$ cat src/rtl/res_st_sched_pkg.sv
// Shared types and sizing for the reservation-station scheduler.
package res_st_sched_pkg;

    localparam int RES_ST_SIZE        = 8;
    localparam int PHY_RF_ADDR_WIDTH  = 6;
    localparam int ROB_SIZE           = 32;
    localparam int RES_ST_ADDR_WIDTH  = $clog2(RES_ST_SIZE);
    localparam int ROB_ADDR_WIDTH     = $clog2(ROB_SIZE);

    typedef logic [RES_ST_ADDR_WIDTH-1:0] res_st_addr_t;
    typedef logic [ROB_ADDR_WIDTH-1:0]    rob_addr_t;
    typedef logic [PHY_RF_ADDR_WIDTH-1:0] phy_tag_t;

    // Per-entry lifecycle: FREE -> WAIT (written) -> SEL (in issue reg) -> FREE
    typedef enum logic [1:0] {
        FREE = 2'd0,
        WAIT = 2'd1,
        SEL  = 2'd2
    } res_st_entry_state_t;

    // Distance from the ROB head; the ROB_SIZE wrap falls out of the width.
    function automatic rob_addr_t rob_age(rob_addr_t tag, rob_addr_t head);
        return tag - head;
    endfunction

endpackage

$ cat src/rtl/res_st_sched_if.sv
// Rename-side and execute-side bus of the reservation-station scheduler.
//
// Issue handshake: issue_valid_out / issue_ready_in. A transfer happens on
// every rising edge where both are 1. While valid=1 and ready=0 the issue
// address and ROB tag are held stable; valid never drops without a transfer
// except on flush or reset.
interface res_st_sched_if;
    import res_st_sched_pkg::*;

    logic         free_slot_valid_out;
    res_st_addr_t free_slot_addr_out;
    logic         res_st_wr_en_in;
    res_st_addr_t res_st_wr_addr_in;
    phy_tag_t     src1_tag_in;
    logic         src1_busy_in;
    phy_tag_t     src2_tag_in;
    logic         src2_busy_in;
    rob_addr_t    rob_tag_in;
    logic         issue_valid_out;
    res_st_addr_t issue_addr_out;
    rob_addr_t    issue_rob_tag_out;
    logic         issue_ready_in;
    res_st_entry_state_t [RES_ST_SIZE-1:0] entry_state_dbg;

    modport slave (
        output free_slot_valid_out, free_slot_addr_out,
        input  res_st_wr_en_in, res_st_wr_addr_in,
        input  src1_tag_in, src1_busy_in, src2_tag_in, src2_busy_in, rob_tag_in,
        output issue_valid_out, issue_addr_out, issue_rob_tag_out,
        input  issue_ready_in,
        output entry_state_dbg
    );

    modport master (
        input  free_slot_valid_out, free_slot_addr_out,
        output res_st_wr_en_in, res_st_wr_addr_in,
        output src1_tag_in, src1_busy_in, src2_tag_in, src2_busy_in, rob_tag_in,
        input  issue_valid_out, issue_addr_out, issue_rob_tag_out,
        output issue_ready_in,
        input  entry_state_dbg
    );

endinterface

$ cat src/rtl/res_st_sched_age_select.sv
// Oldest-ready picker: minimum (rob_tag - head) among ready entries,
// ties resolved toward the lowest index.
module res_st_sched_age_select
    import res_st_sched_pkg::*;
(
    input  logic [RES_ST_SIZE-1:0] ready,
    input  rob_addr_t              rob_tags [RES_ST_SIZE],
    input  rob_addr_t              head,
    output logic                   sel_valid,
    output res_st_addr_t           sel_idx
);

    rob_addr_t best_age;

    // Ascending scan with strict less-than keeps the lowest index on ties
    always_comb begin
        sel_valid = 1'b0;
        sel_idx   = '0;
        best_age  = '0;
        for (int i = 0; i < RES_ST_SIZE; i++) begin
            if (ready[i] && (!sel_valid || rob_age(rob_tags[i], head) < best_age)) begin
                sel_valid = 1'b1;
                sel_idx   = res_st_addr_t'(i);
                best_age  = rob_age(rob_tags[i], head);
            end
        end
    end

endmodule

$ cat src/rtl/res_st_sched.sv
// Reservation-station occupancy tracking, CDB wakeup and oldest-ready issue.
module res_st_sched
    import res_st_sched_pkg::*;
(
    input  logic                clk,
    input  logic                rst,
    res_st_sched_if.slave       rs,
    input  rob_addr_t           rob_head_ptr_in,
    input  logic                cdb_valid_in,
    input  phy_tag_t            cdb_tag_in,
    input  logic                flush_in,
    output logic                err_out
);

    res_st_entry_state_t [RES_ST_SIZE-1:0] state_q;
    logic [RES_ST_SIZE-1:0] src1_busy_q;
    logic [RES_ST_SIZE-1:0] src2_busy_q;
    phy_tag_t               src1_tag_q [RES_ST_SIZE];
    phy_tag_t               src2_tag_q [RES_ST_SIZE];
    rob_addr_t              rob_tag_q  [RES_ST_SIZE];

    logic         issue_valid_q;
    res_st_addr_t issue_addr_q;
    rob_addr_t    issue_rob_tag_q;
    logic         err_q;

    logic [RES_ST_SIZE-1:0] ready;
    logic         sel_valid;
    res_st_addr_t sel_idx;
    logic         fire;
    logic         load;
    logic         wr_ok;

    assign fire  = issue_valid_q & rs.issue_ready_in;
    assign load  = sel_valid & (~issue_valid_q | fire);
    assign wr_ok = rs.res_st_wr_en_in & (state_q[rs.res_st_wr_addr_in] == FREE);

    // Readiness from registered state only: eligible the cycle after the last busy bit clears
    always_comb begin
        for (int i = 0; i < RES_ST_SIZE; i++) begin
            ready[i] = (state_q[i] == WAIT) & ~src1_busy_q[i] & ~src2_busy_q[i];
        end
    end

    res_st_sched_age_select u_age_select (
        .ready     (ready),
        .rob_tags  (rob_tag_q),
        .head      (rob_head_ptr_in),
        .sel_valid (sel_valid),
        .sel_idx   (sel_idx)
    );

    // Lowest-index FREE entry advertised to rename
    always_comb begin
        rs.free_slot_valid_out = 1'b0;
        rs.free_slot_addr_out  = '0;
        for (int i = RES_ST_SIZE - 1; i >= 0; i--) begin
            if (state_q[i] == FREE) begin
                rs.free_slot_valid_out = 1'b1;
                rs.free_slot_addr_out  = res_st_addr_t'(i);
            end
        end
    end

    // Entry lifecycle, operand capture with CDB bypass, and wakeup
    always_ff @(posedge clk or posedge rst) begin
        if (rst) begin
            for (int i = 0; i < RES_ST_SIZE; i++) begin
                state_q[i]     <= FREE;
                src1_busy_q[i] <= 1'b0;
                src2_busy_q[i] <= 1'b0;
                src1_tag_q[i]  <= '0;
                src2_tag_q[i]  <= '0;
                rob_tag_q[i]   <= '0;
            end
        end else if (flush_in) begin
            for (int i = 0; i < RES_ST_SIZE; i++) begin
                state_q[i] <= FREE;
            end
        end else begin
            for (int i = 0; i < RES_ST_SIZE; i++) begin
                if (state_q[i] == SEL && fire && issue_addr_q == res_st_addr_t'(i)) begin
                    state_q[i] <= FREE;
                end else if (state_q[i] == WAIT && load && sel_idx == res_st_addr_t'(i)) begin
                    state_q[i] <= SEL;
                end else if (wr_ok && rs.res_st_wr_addr_in == res_st_addr_t'(i)) begin
                    state_q[i]     <= WAIT;
                    src1_tag_q[i]  <= rs.src1_tag_in;
                    src2_tag_q[i]  <= rs.src2_tag_in;
                    rob_tag_q[i]   <= rs.rob_tag_in;
                    src1_busy_q[i] <= rs.src1_busy_in &
                                      ~(cdb_valid_in && cdb_tag_in == rs.src1_tag_in);
                    src2_busy_q[i] <= rs.src2_busy_in &
                                      ~(cdb_valid_in && cdb_tag_in == rs.src2_tag_in);
                end
                if (state_q[i] == WAIT && cdb_valid_in) begin
                    if (src1_tag_q[i] == cdb_tag_in) src1_busy_q[i] <= 1'b0;
                    if (src2_tag_q[i] == cdb_tag_in) src2_busy_q[i] <= 1'b0;
                end
            end
        end
    end

    // Issue register: reload on empty or on transfer, otherwise hold
    always_ff @(posedge clk or posedge rst) begin
        if (rst) begin
            issue_valid_q   <= 1'b0;
            issue_addr_q    <= '0;
            issue_rob_tag_q <= '0;
        end else if (flush_in) begin
            issue_valid_q <= 1'b0;
        end else if (load) begin
            issue_valid_q   <= 1'b1;
            issue_addr_q    <= sel_idx;
            issue_rob_tag_q <= rob_tag_q[sel_idx];
        end else if (fire) begin
            issue_valid_q <= 1'b0;
        end
    end

    // Sticky flag for writes aimed at an occupied entry
    always_ff @(posedge clk or posedge rst) begin
        if (rst) begin
            err_q <= 1'b0;
        end else if (!flush_in && rs.res_st_wr_en_in && !wr_ok) begin
            err_q <= 1'b1;
        end
    end

    assign rs.issue_valid_out   = issue_valid_q;
    assign rs.issue_addr_out    = issue_addr_q;
    assign rs.issue_rob_tag_out = issue_rob_tag_q;
    assign rs.entry_state_dbg   = state_q;
    assign err_out              = err_q;

endmodule

$ cat src/flat_wrapper.sv
// flat-port wrapper written by rule: the top's interface ports become plain ports
module res_st_sched_flat import res_st_sched_pkg::*;
  (clk, rst, rob_head_ptr_in, cdb_valid_in, cdb_tag_in, flush_in, err_out, rs_free_slot_valid_out, rs_free_slot_addr_out, rs_res_st_wr_en_in, rs_res_st_wr_addr_in, rs_src1_tag_in, rs_src1_busy_in, rs_src2_tag_in, rs_src2_busy_in, rs_rob_tag_in, rs_issue_valid_out, rs_issue_addr_out, rs_issue_rob_tag_out, rs_issue_ready_in, rs_entry_state_dbg);
  res_st_sched_if rs_i ();
  input  logic clk;
  input  logic rst;
  input  rob_addr_t rob_head_ptr_in;
  input  logic cdb_valid_in;
  input  phy_tag_t cdb_tag_in;
  input  logic flush_in;
  output logic err_out;
  output wire logic [$bits(rs_i.free_slot_valid_out)-1:0] rs_free_slot_valid_out;
  output wire logic [$bits(rs_i.free_slot_addr_out)-1:0] rs_free_slot_addr_out;
  input wire logic [$bits(rs_i.res_st_wr_en_in)-1:0] rs_res_st_wr_en_in;
  input wire logic [$bits(rs_i.res_st_wr_addr_in)-1:0] rs_res_st_wr_addr_in;
  input wire logic [$bits(rs_i.src1_tag_in)-1:0] rs_src1_tag_in;
  input wire logic [$bits(rs_i.src1_busy_in)-1:0] rs_src1_busy_in;
  input wire logic [$bits(rs_i.src2_tag_in)-1:0] rs_src2_tag_in;
  input wire logic [$bits(rs_i.src2_busy_in)-1:0] rs_src2_busy_in;
  input wire logic [$bits(rs_i.rob_tag_in)-1:0] rs_rob_tag_in;
  output wire logic [$bits(rs_i.issue_valid_out)-1:0] rs_issue_valid_out;
  output wire logic [$bits(rs_i.issue_addr_out)-1:0] rs_issue_addr_out;
  output wire logic [$bits(rs_i.issue_rob_tag_out)-1:0] rs_issue_rob_tag_out;
  input wire logic [$bits(rs_i.issue_ready_in)-1:0] rs_issue_ready_in;
  output wire logic [$bits(rs_i.entry_state_dbg)-1:0] rs_entry_state_dbg;
  assign rs_free_slot_valid_out = rs_i.free_slot_valid_out;
  assign rs_free_slot_addr_out = rs_i.free_slot_addr_out;
  assign rs_i.res_st_wr_en_in = rs_res_st_wr_en_in;
  assign rs_i.res_st_wr_addr_in = rs_res_st_wr_addr_in;
  assign rs_i.src1_tag_in = rs_src1_tag_in;
  assign rs_i.src1_busy_in = rs_src1_busy_in;
  assign rs_i.src2_tag_in = rs_src2_tag_in;
  assign rs_i.src2_busy_in = rs_src2_busy_in;
  assign rs_i.rob_tag_in = rs_rob_tag_in;
  assign rs_issue_valid_out = rs_i.issue_valid_out;
  assign rs_issue_addr_out = rs_i.issue_addr_out;
  assign rs_issue_rob_tag_out = rs_i.issue_rob_tag_out;
  assign rs_i.issue_ready_in = rs_issue_ready_in;
  assign rs_entry_state_dbg = rs_i.entry_state_dbg;
  res_st_sched u_core (.clk(clk), .rst(rst), .rs(rs_i), .rob_head_ptr_in(rob_head_ptr_in), .cdb_valid_in(cdb_valid_in), .cdb_tag_in(cdb_tag_in), .flush_in(flush_in), .err_out(err_out));
endmodule
$ cat config.mk
export PLATFORM = ihp-sg13g2
export DESIGN_NAME = res_st_sched_flat
export DESIGN_NICKNAME = d
export VERILOG_FILES = /design/src/rtl/res_st_sched_pkg.sv /design/src/rtl/res_st_sched_if.sv /design/src/rtl/res_st_sched_age_select.sv /design/src/rtl/res_st_sched.sv /design/src/flat_wrapper.sv
export SDC_FILE = /design/constraint.sdc
export NUM_CORES = 1
export LEC_CHECK = 0
export BUFFER_PORTS_ARGS = -buffer_cell sg13g2_buf_4
export CORE_MARGIN = 22
export CORE_UTILIZATION = 68
export CTS_CLUSTER_DIAMETER = 30
export CTS_CLUSTER_SIZE = 5
export DETAILED_ROUTE_END_ITERATION = 7
export GPL_ROUTABILITY_DRIVEN = 0
export PLACE_DENSITY = 0.89
export SYNTH_ARGS = -nofsm -noshare
export SYNTH_HDL_FRONTEND = slang
export SYNTH_SLANG_ARGS = --single-unit
$ cat constraint.sdc
create_clock -name clk -period 8.8 [get_ports clk]
set_input_delay 0.88 -clock clk [delete_from_list [all_inputs] [get_ports clk]]
set_output_delay 0.88 -clock clk [all_outputs]
set_load 0.05 [all_outputs]
==> results of run 1 <==
where the power goes:
group	internal [W]	switching [W]	total [W]
logic	0.000325	0.000447	0.000772
clock network	0.000544	0.000273	0.000818
registers	0.00136	0.000114	0.00147
layer usage:
metal	wire length [um]	track usage (%)	vias to the layer above
Metal5	146	0.04504	-
Metal4	5286	1.626	18
Metal3	20960	17.60	781
Metal2	28110	35.74	5707
Metal1	-	-	5548
stage by stage:
| stage | cells | hold slack (ns) | area (um2) |
|---|---|---|---|
| after CTS | 1613 | 0.3059 | 25470 |
| after floorplan | 1538 | 0.2763 | 23700 |
| after detailed placement | 1550 | 0.2943 | 23890 |
| after global placement | 1550 | 0.2729 | 23890 |
| final | 1613 | 0.3072 | 25470 |
| after global routing | 1613 | 0.3122 | 25470 |
placed cells by master (no fill, tap or decap), types with 4 or more instances in the layout:
| cell | instances |
|---|---|
| sg13g2_and2_1 | 19 |
| sg13g2_a21oi_1 | 80 |
| sg13g2_mux4_1 | 4 |
| sg13g2_and3_1 | 15 |
| sg13g2_inv_1 | 78 |
| sg13g2_a22oi_1 | 21 |
| sg13g2_buf_16 | 16 |
| sg13g2_dfrbpq_1 | 178 |
| sg13g2_nor3_1 | 29 |
| sg13g2_and4_1 | 8 |
| sg13g2_a21oi_2 | 4 |
| sg13g2_a21o_1 | 26 |
| sg13g2_xnor2_1 | 82 |
| sg13g2_nand2_1 | 106 |
| sg13g2_nor2_1 | 100 |
| sg13g2_a221oi_1 | 36 |
| sg13g2_xor2_1 | 89 |
| sg13g2_or2_1 | 9 |
| sg13g2_nand3b_1 | 11 |
| sg13g2_mux2_1 | 150 |
| sg13g2_buf_4 | 68 |
| sg13g2_nor4_1 | 31 |
| sg13g2_nand3_1 | 38 |
| sg13g2_buf_8 | 33 |
| sg13g2_nand4_1 | 30 |
| sg13g2_nand2b_2 | 4 |
| sg13g2_or3_1 | 13 |
| sg13g2_nand2b_1 | 52 |
| sg13g2_nor2b_1 | 34 |
| sg13g2_o21ai_1 | 119 |
| sg13g2_buf_1 | 116 |
kinds of logic after synthesis:
group	count (synthesis)	share of synthesized area [%]
compound gates	286	12.42
buf+inv	236	8.369
flops	178	36.80
simple gates	512	19.72
xor+xnor	171	10.48
mux	155	12.21
critical path, delay by kind of cell:
| kind | cells | cell delay (ns) |
|---|---|---|
| multiplexers | 2 | 0.46 |
| buffers and inverters | 4 | 0.54 |
| AND/OR/NAND/NOR | 4 | 1.02 |
| AO/OA/AOI/OAI | 16 | 4.15 |
area by class of cell:
class	count	share of cell area, %
clock inverter	14	0.2992
clock buffer	49	5.905
multi-input combinational	1124	51.01
inverter	64	1.368
timing repair buffer	184	7.181
sequential	178	34.24
worst paths after layout:
| path | startpoint | to | slack (ns) | depth (start not counted) |
|---|---|---|---|---|
| worst max-delay path | rob_head_ptr_in[2] | u_core.rs.issue_rob_tag_out[3]$_DFFE_PP0P_ | 1.96 | 26 |
| worst min-delay path | u_core.err_out$_DFFE_PP0P_ | u_core.err_out$_DFFE_PP0P_ | 0.31 | 2 |
| worst max register to register | u_core.rob_tag_q[36]$_DFFE_PP0P_ | u_core.rs.issue_rob_tag_out[3]$_DFFE_PP0P_ | 2.40 | 25 |
| worst min register to register | u_core.err_out$_DFFE_PP0P_ | u_core.err_out$_DFFE_PP0P_ | 0.31 | 2 |
| max in group asynchronous | rst | u_core.rob_tag_q[30]$_DFFE_PP0P_ | 6.41 | 8 |
| min in group asynchronous | rst | u_core.src2_tag_q[5]$_DFFE_PP0P_ | 0.82 | 2 |
sequential cells by signal (all words and copies together), names as in the netlist:
signal	cells
u_core.err_out	1
u_core.rob_tag_q	40
u_core.rs.entry_state_dbg	16
u_core.rs.issue_addr_out	3
u_core.rs.issue_rob_tag_out	5
u_core.rs.issue_valid_out	1
u_core.src1_busy_q	8
u_core.src1_tag_q	48
u_core.src2_busy_q	8
u_core.src2_tag_q	48
==> results.cfg, run 1 <==
[timing]
final_min_period_over_clock_period_pct = 77.69
slew-limit-headroom_pct = 76.21
achievable_freq_ghz = 0.1463
fin_worst_skew_ns = 0.007746
fin_tns_setup_ns = 0
number_of_max_fanout_violations_in_the_final_report = 1
setup_viol_count_final = 0
slew_of_the_pin_with_the_lowest_slew_margin_ns = 0.5964
hold_viol_final = 0
post-route-worst-setup-slack_ns = 1.963
maxSlewViolCount = 0
period_minus_slack_ns = 6.837
grt_setup_unrepaired = no

[clock_network]
cts.reportedPaths.clkPinSlew_ns = 0.03
postCtsHoldBufs = 0
cts_repair_resize_count = 0
cts_htree_levels = 5
clock_tree.buffer_depth = 3
clock_tree_from_tritoncts = built
cts_setup_buffers = 0
numCtsBuffers = 49
worstSkewPairLatency_ns = 0.37
cts-root-buf = sg13g2_buf_8
clock_sinks = 178

[run]
max-cap-violations = 0

[floorplanning]
chipWidth_um = 230.7
num_tap_cells = 0
floorplan.initialDensity_pct = 68.69
placeableCoreArea_mm2 = 0.03450
fp.dieArea_mm2 = 0.05321
io-pin-count = 69
rows = 49
die_y_um = 230.7

[synth]
synth_ff_type = sg13g2_dfrbpq_1
yosysWarnings = 1
synth_most_common_cell = sg13g2_dfrbpq_1
yosysUniqueCellTypes = 38
synth.net_count = 1577
ys_seq_elements = 178
number_of_instances_in_the_synthesized_netlist = 1538
ys_top_cells_by_count = 178 x sg13g2_dfrbpq_1, 150 x sg13g2_mux2_1, 127 x sg13g2_buf_1
synth_area_per_cell_um2 = 15.41
synthDominantCellAreaShare_pct = 36.80
ys_seq_area_share_pct = 36.80
synth.top_cells.by_area = sg13g2_dfrbpq_1 37%, sg13g2_mux2_1 11%, sg13g2_xor2_1 5.5%
mappedNetlistArea_mm2 = 0.02370
yosysTopAreaCell = sg13g2_dfrbpq_1

[worst_setup_path]
critical_path_arrival_ns = 7.07
critical-path-max-stage-delay_ns = 0.54
worst_ep_required_time_ns = 9.03
type_of_destination_of_the_critical_path = flop
worstSetupStartpointType = input pin
critPathKind = in -> reg
critPathMaxFanout = 8
worst_path_most_repeated_cell = sg13g2_a221oi_1
critPathSlowestCell = sg13g2_a221oi_1

[outcome]
outcome = complete, but fails checks
violated_checks = fanout limit

[layout]
drive_above_1_share_pct = 8.431
fillers = 1398
multi_input_comb_area_mm2 = 0.01299
synthToLayoutAreaGrowth_pct = 7.488
antenna_cells = 0
finalCoreUtilization_pct = 73.84
sequential_cell_area_mm2 = 0.008720
finish.net_count = 1640

[power_and_ir_drop]
power.leakage_nw = 761.6
power_per_cell_area_mw_per_mm2 = 120.2
vdd_drop_max_mv = 3.025
post_layout_power_w = 0.003062

[global_route]
grt_pass1_vias = 11562
overflow = 0
maximum_number_of_pins_on_one_net_before_global_route_repair = 17
track_usage_pct = 13.18
grt_pass1_wl_um = 83090
antenna_violations_before_repair = 0

[detailed_routing]
drc = 0
route.detailed.wl_per_inst_um = 33.79
vias = 12054
antenna_left = 0
drtIter0Drc = 1171
routed_wl_um = 54500
routed_via_density = 7.473
drtPass1Iterations = 5

[place]
place_worst_setup_slack_ns = 1.827
io_buffers = 68
hpwlAfterDp_um = 40720

[hold_path]
min-delay-path-class = reg -> reg
(Power assumes the default switching activity.)
==> run 2, diff against run 1 <==
- ABC_AREA: not set -> 1
- CORE_UTILIZATION: 68 -> 62
- PLACE_DENSITY: 0.89 -> 0.83
- clock period: 8.8 -> 7.1 ns (I/O delays scaled with it)
==> results.cfg, run 2 <==
[outcome]
outcome = complete, but fails checks
violated_checks = fanout limit

[timing]
final_min_period_over_clock_period_pct = 89.42
maxSlewViolCount = 0
hold_viol_final = 0
fin_worst_skew_ns = 0.005446
period_minus_slack_ns = 6.348
slew_of_the_pin_with_the_lowest_slew_margin_ns = 0.9059
setup_viol_count_final = 0
fin_tns_setup_ns = 0
slew-limit-headroom_pct = 63.87
achievable_freq_ghz = 0.1575
grt_setup_unrepaired = no
number_of_max_fanout_violations_in_the_final_report = 1

[place]
hpwlAfterDp_um = 36010
io_buffers = 68
dp_cells = 1598

[synth]
synth_ff_type = sg13g2_dfrbpq_1
number_of_instances_in_the_synthesized_netlist = 1489
yosysWarnings = 1
ys_seq_area_share_pct = 42.16
ys_seq_elements = 178
synth.net_count = 1528
synth_area_per_cell_um2 = 13.89
yosysTopAreaCell = sg13g2_dfrbpq_1
synthDominantCellAreaShare_pct = 42.16
ys_top_cells_by_count = 292 x sg13g2_nand2_1, 190 x sg13g2_o21ai_1, 178 x sg13g2_dfrbpq_1
yosysUniqueCellTypes = 34
synth.top_cells.by_area = sg13g2_dfrbpq_1 42%, sg13g2_nand2_1 10%, sg13g2_o21ai_1 8.3%
synth_most_common_cell = sg13g2_nand2_1
mappedNetlistArea_mm2 = 0.02068

[worst_setup_path]
critPathKind = in -> reg
worst_path_most_repeated_cell = sg13g2_nand2_2
critPathMaxFanout = 8
critPathSlowestCell = sg13g2_nand3_1
worst_ep_required_time_ns = 7.35
type_of_destination_of_the_critical_path = flop
critical-path-max-stage-delay_ns = 0.28
critical_path_arrival_ns = 6.60
cpLargestDelayFamily = simple AND/OR/NAND/NOR gates
worst-r2r-cell-count = 70
worstSetupStartpointType = input pin
r2r_end = u_core.rs.issue_rob_tag_out[0]$_DFFE_PP0P_
cp.buffers_inverters = 7
r2r_setup_slack_ns = 0.90
reg2reg_from = u_core.rs.entry_state_dbg[1]$_DFFE_PP0P_

[layout]
final_cell_mix = 292 x sg13g2_nand2_1, 190 x sg13g2_o21ai_1, 178 x sg13g2_dfrbpq_1, 139 x sg13g2_inv_1, 112 x sg13g2_nor2_1
final_cell_count_without_fillers = 1661
layout.cells.most_common = sg13g2_nand2_1
drive_above_1_share_pct = 12.46
antenna_cells = 0
synthToLayoutAreaGrowth_pct = 13.33
fillers = 1535
finish.net_count = 1688
top_regs = u_core.src1_tag_q: 48 flops, u_core.src2_tag_q: 48 flops, u_core.rob_tag_q: 40 flops

[floorplanning]
chipWidth_um = 226.6
rows = 48
die_y_um = 226.6
fp.dieArea_mm2 = 0.05137
floorplan.initialDensity_pct = 62.49
num_tap_cells = 0
io-pin-count = 69
placeableCoreArea_mm2 = 0.03309

[clock_network]
clock_tree_from_tritoncts = built
cts.reportedPaths.clkPinSlew_ns = 0.03
cts_htree_levels = 5
cts_repair_resize_count = 0
cts_setup_buffers = 0
postCtsHoldBufs = 0
clock_sinks = 178
worstSkewPairLatency_ns = 0.37
cts-root-buf = sg13g2_buf_8
clock_tree.buffer_depth = 3
numCtsBuffers = 49

[detailed_routing]
drtPass1Iterations = 5
vias = 10870
drtIter0Drc = 665
antenna_left = 0
routed_wl_um = 46760
drc = 0
route.detailed.wl_per_inst_um = 28.15
routed_via_density = 6.544

[global_route]
track_usage_pct = 11.95
grt_pass1_wl_um = 71730
maximum_number_of_pins_on_one_net_before_global_route_repair = 17
overflow = 0
antenna_violations_before_repair = 0
grt_pass1_vias = 10434

[hold_path]
min-delay-path-class = reg -> reg
worstHoldStart = u_core.err_out$_DFFE_PP0P_
holdPathEnd = u_core.err_out$_DFFE_PP0P_
hold_critical_path_depth = 1

[power_and_ir_drop]
comb_power_share_pct = 18.9
pwr-share-seq_pct = 51.7
power.share.clock_pct = 29.3
power_per_cell_area_mw_per_mm2 = 145.6
internal_power_w = 0.002581
power.leakage_nw = 764.9
switching_share_pct = 24.39
vdd_drop_max_mv = 5.147
switching_power_w = 0.0008327

[run]
max-cap-violations = 0
run 2: power groups by stage:
stage | Sequential, W | Clock (W) | Combinational (W)
final | 0.00177 | 0.00100 | 0.000646
after global routing | 0.00178 | 0.00105 | 0.000709
after CTS | 0.00176 | 0.00100 | 0.000638
after detailed placement | 0.00177 | 0 | 0.000630
after global placement | 0.00177 | 0 | 0.000605
after floorplan | 0.00177 | 0 | 0.000450
run 2: final cells by class:
cell class / instances / area (um2) / area share [%]
clock buffers: 49 / 1504 / 6.417
clock inverters: 14 / 76.20 / 0.3251
inverters: 132 / 756.6 / 3.228
multi-input cells: 1112 / 10610 / 45.27
flip-flops and latches: 178 / 8720 / 37.20
repair buffers: 176 / 1771 / 7.555
run 2: per-stage QoR:
step	hold WS, ns	utilization (%)	total power [W]	instance area, um2	setup slack (ns)
final	0.2839	70.83	0.003414	23440	0.7515
after global routing	0.3067	70.83	0.003536	23440	0.1023
after CTS	0.2877	70.83	0.003404	23440	0.8589
after detailed placement	0.2807	66.05	0.002403	21860	0.4727
after global placement	0.2776	66.05	0.002372	21860	0.7734
after floorplan	0.2751	-	0.002225	20680	1.927
run 2: kinds of logic (layout without fill, tap and decap cells):
kind of cell | Yosys count | after routing | share of synthesized area (%)
AND/OR/NAND/NOR | 681 | 681 | 27.68
AO/OA/AOI/OAI | 264 | 264 | 11.91
buffers and inverters | 199 | 371 | 6.527
flip-flops | 178 | 178 | 42.16
XOR/XNOR | 167 | 167 | 11.72
run 2: metal layers:
layer	part of all wire, %	vias up	wire length, um	GRT usage, %
Metal1	-	5305	-	-
Metal5	0.23	-	107	0
Metal3	45	520	21080	19.28
Metal4	7.2	10	3361	0.5248
Metal2	47	5035	22210	29.15
run 2: worst max-delay path by stage:
stage / cells after the start / slack [ns] / start / endpoint
final: 68 / 0.75 / rob_head_ptr_in[1] / u_core.rs.issue_rob_tag_out[0]$_DFFE_PP0P_
after global placement: 68 / 0.77 / rob_head_ptr_in[1] / u_core.rs.issue_rob_tag_out[4]$_DFFE_PP0P_
after floorplan: 61 / 1.93 / rob_head_ptr_in[1] / u_core.rs.entry_state_dbg[13]$_DFFE_PP0P_
after CTS: 68 / 0.86 / rob_head_ptr_in[1] / u_core.rs.issue_rob_tag_out[0]$_DFFE_PP0P_
after global routing: 66 / 0.10 / rob_head_ptr_in[1] / u_core.rs.issue_rob_tag_out[0]$_DFFE_PP0P_
after detailed placement: 68 / 0.47 / rob_head_ptr_in[1] / u_core.rs.issue_rob_tag_out[0]$_DFFE_PP0P_
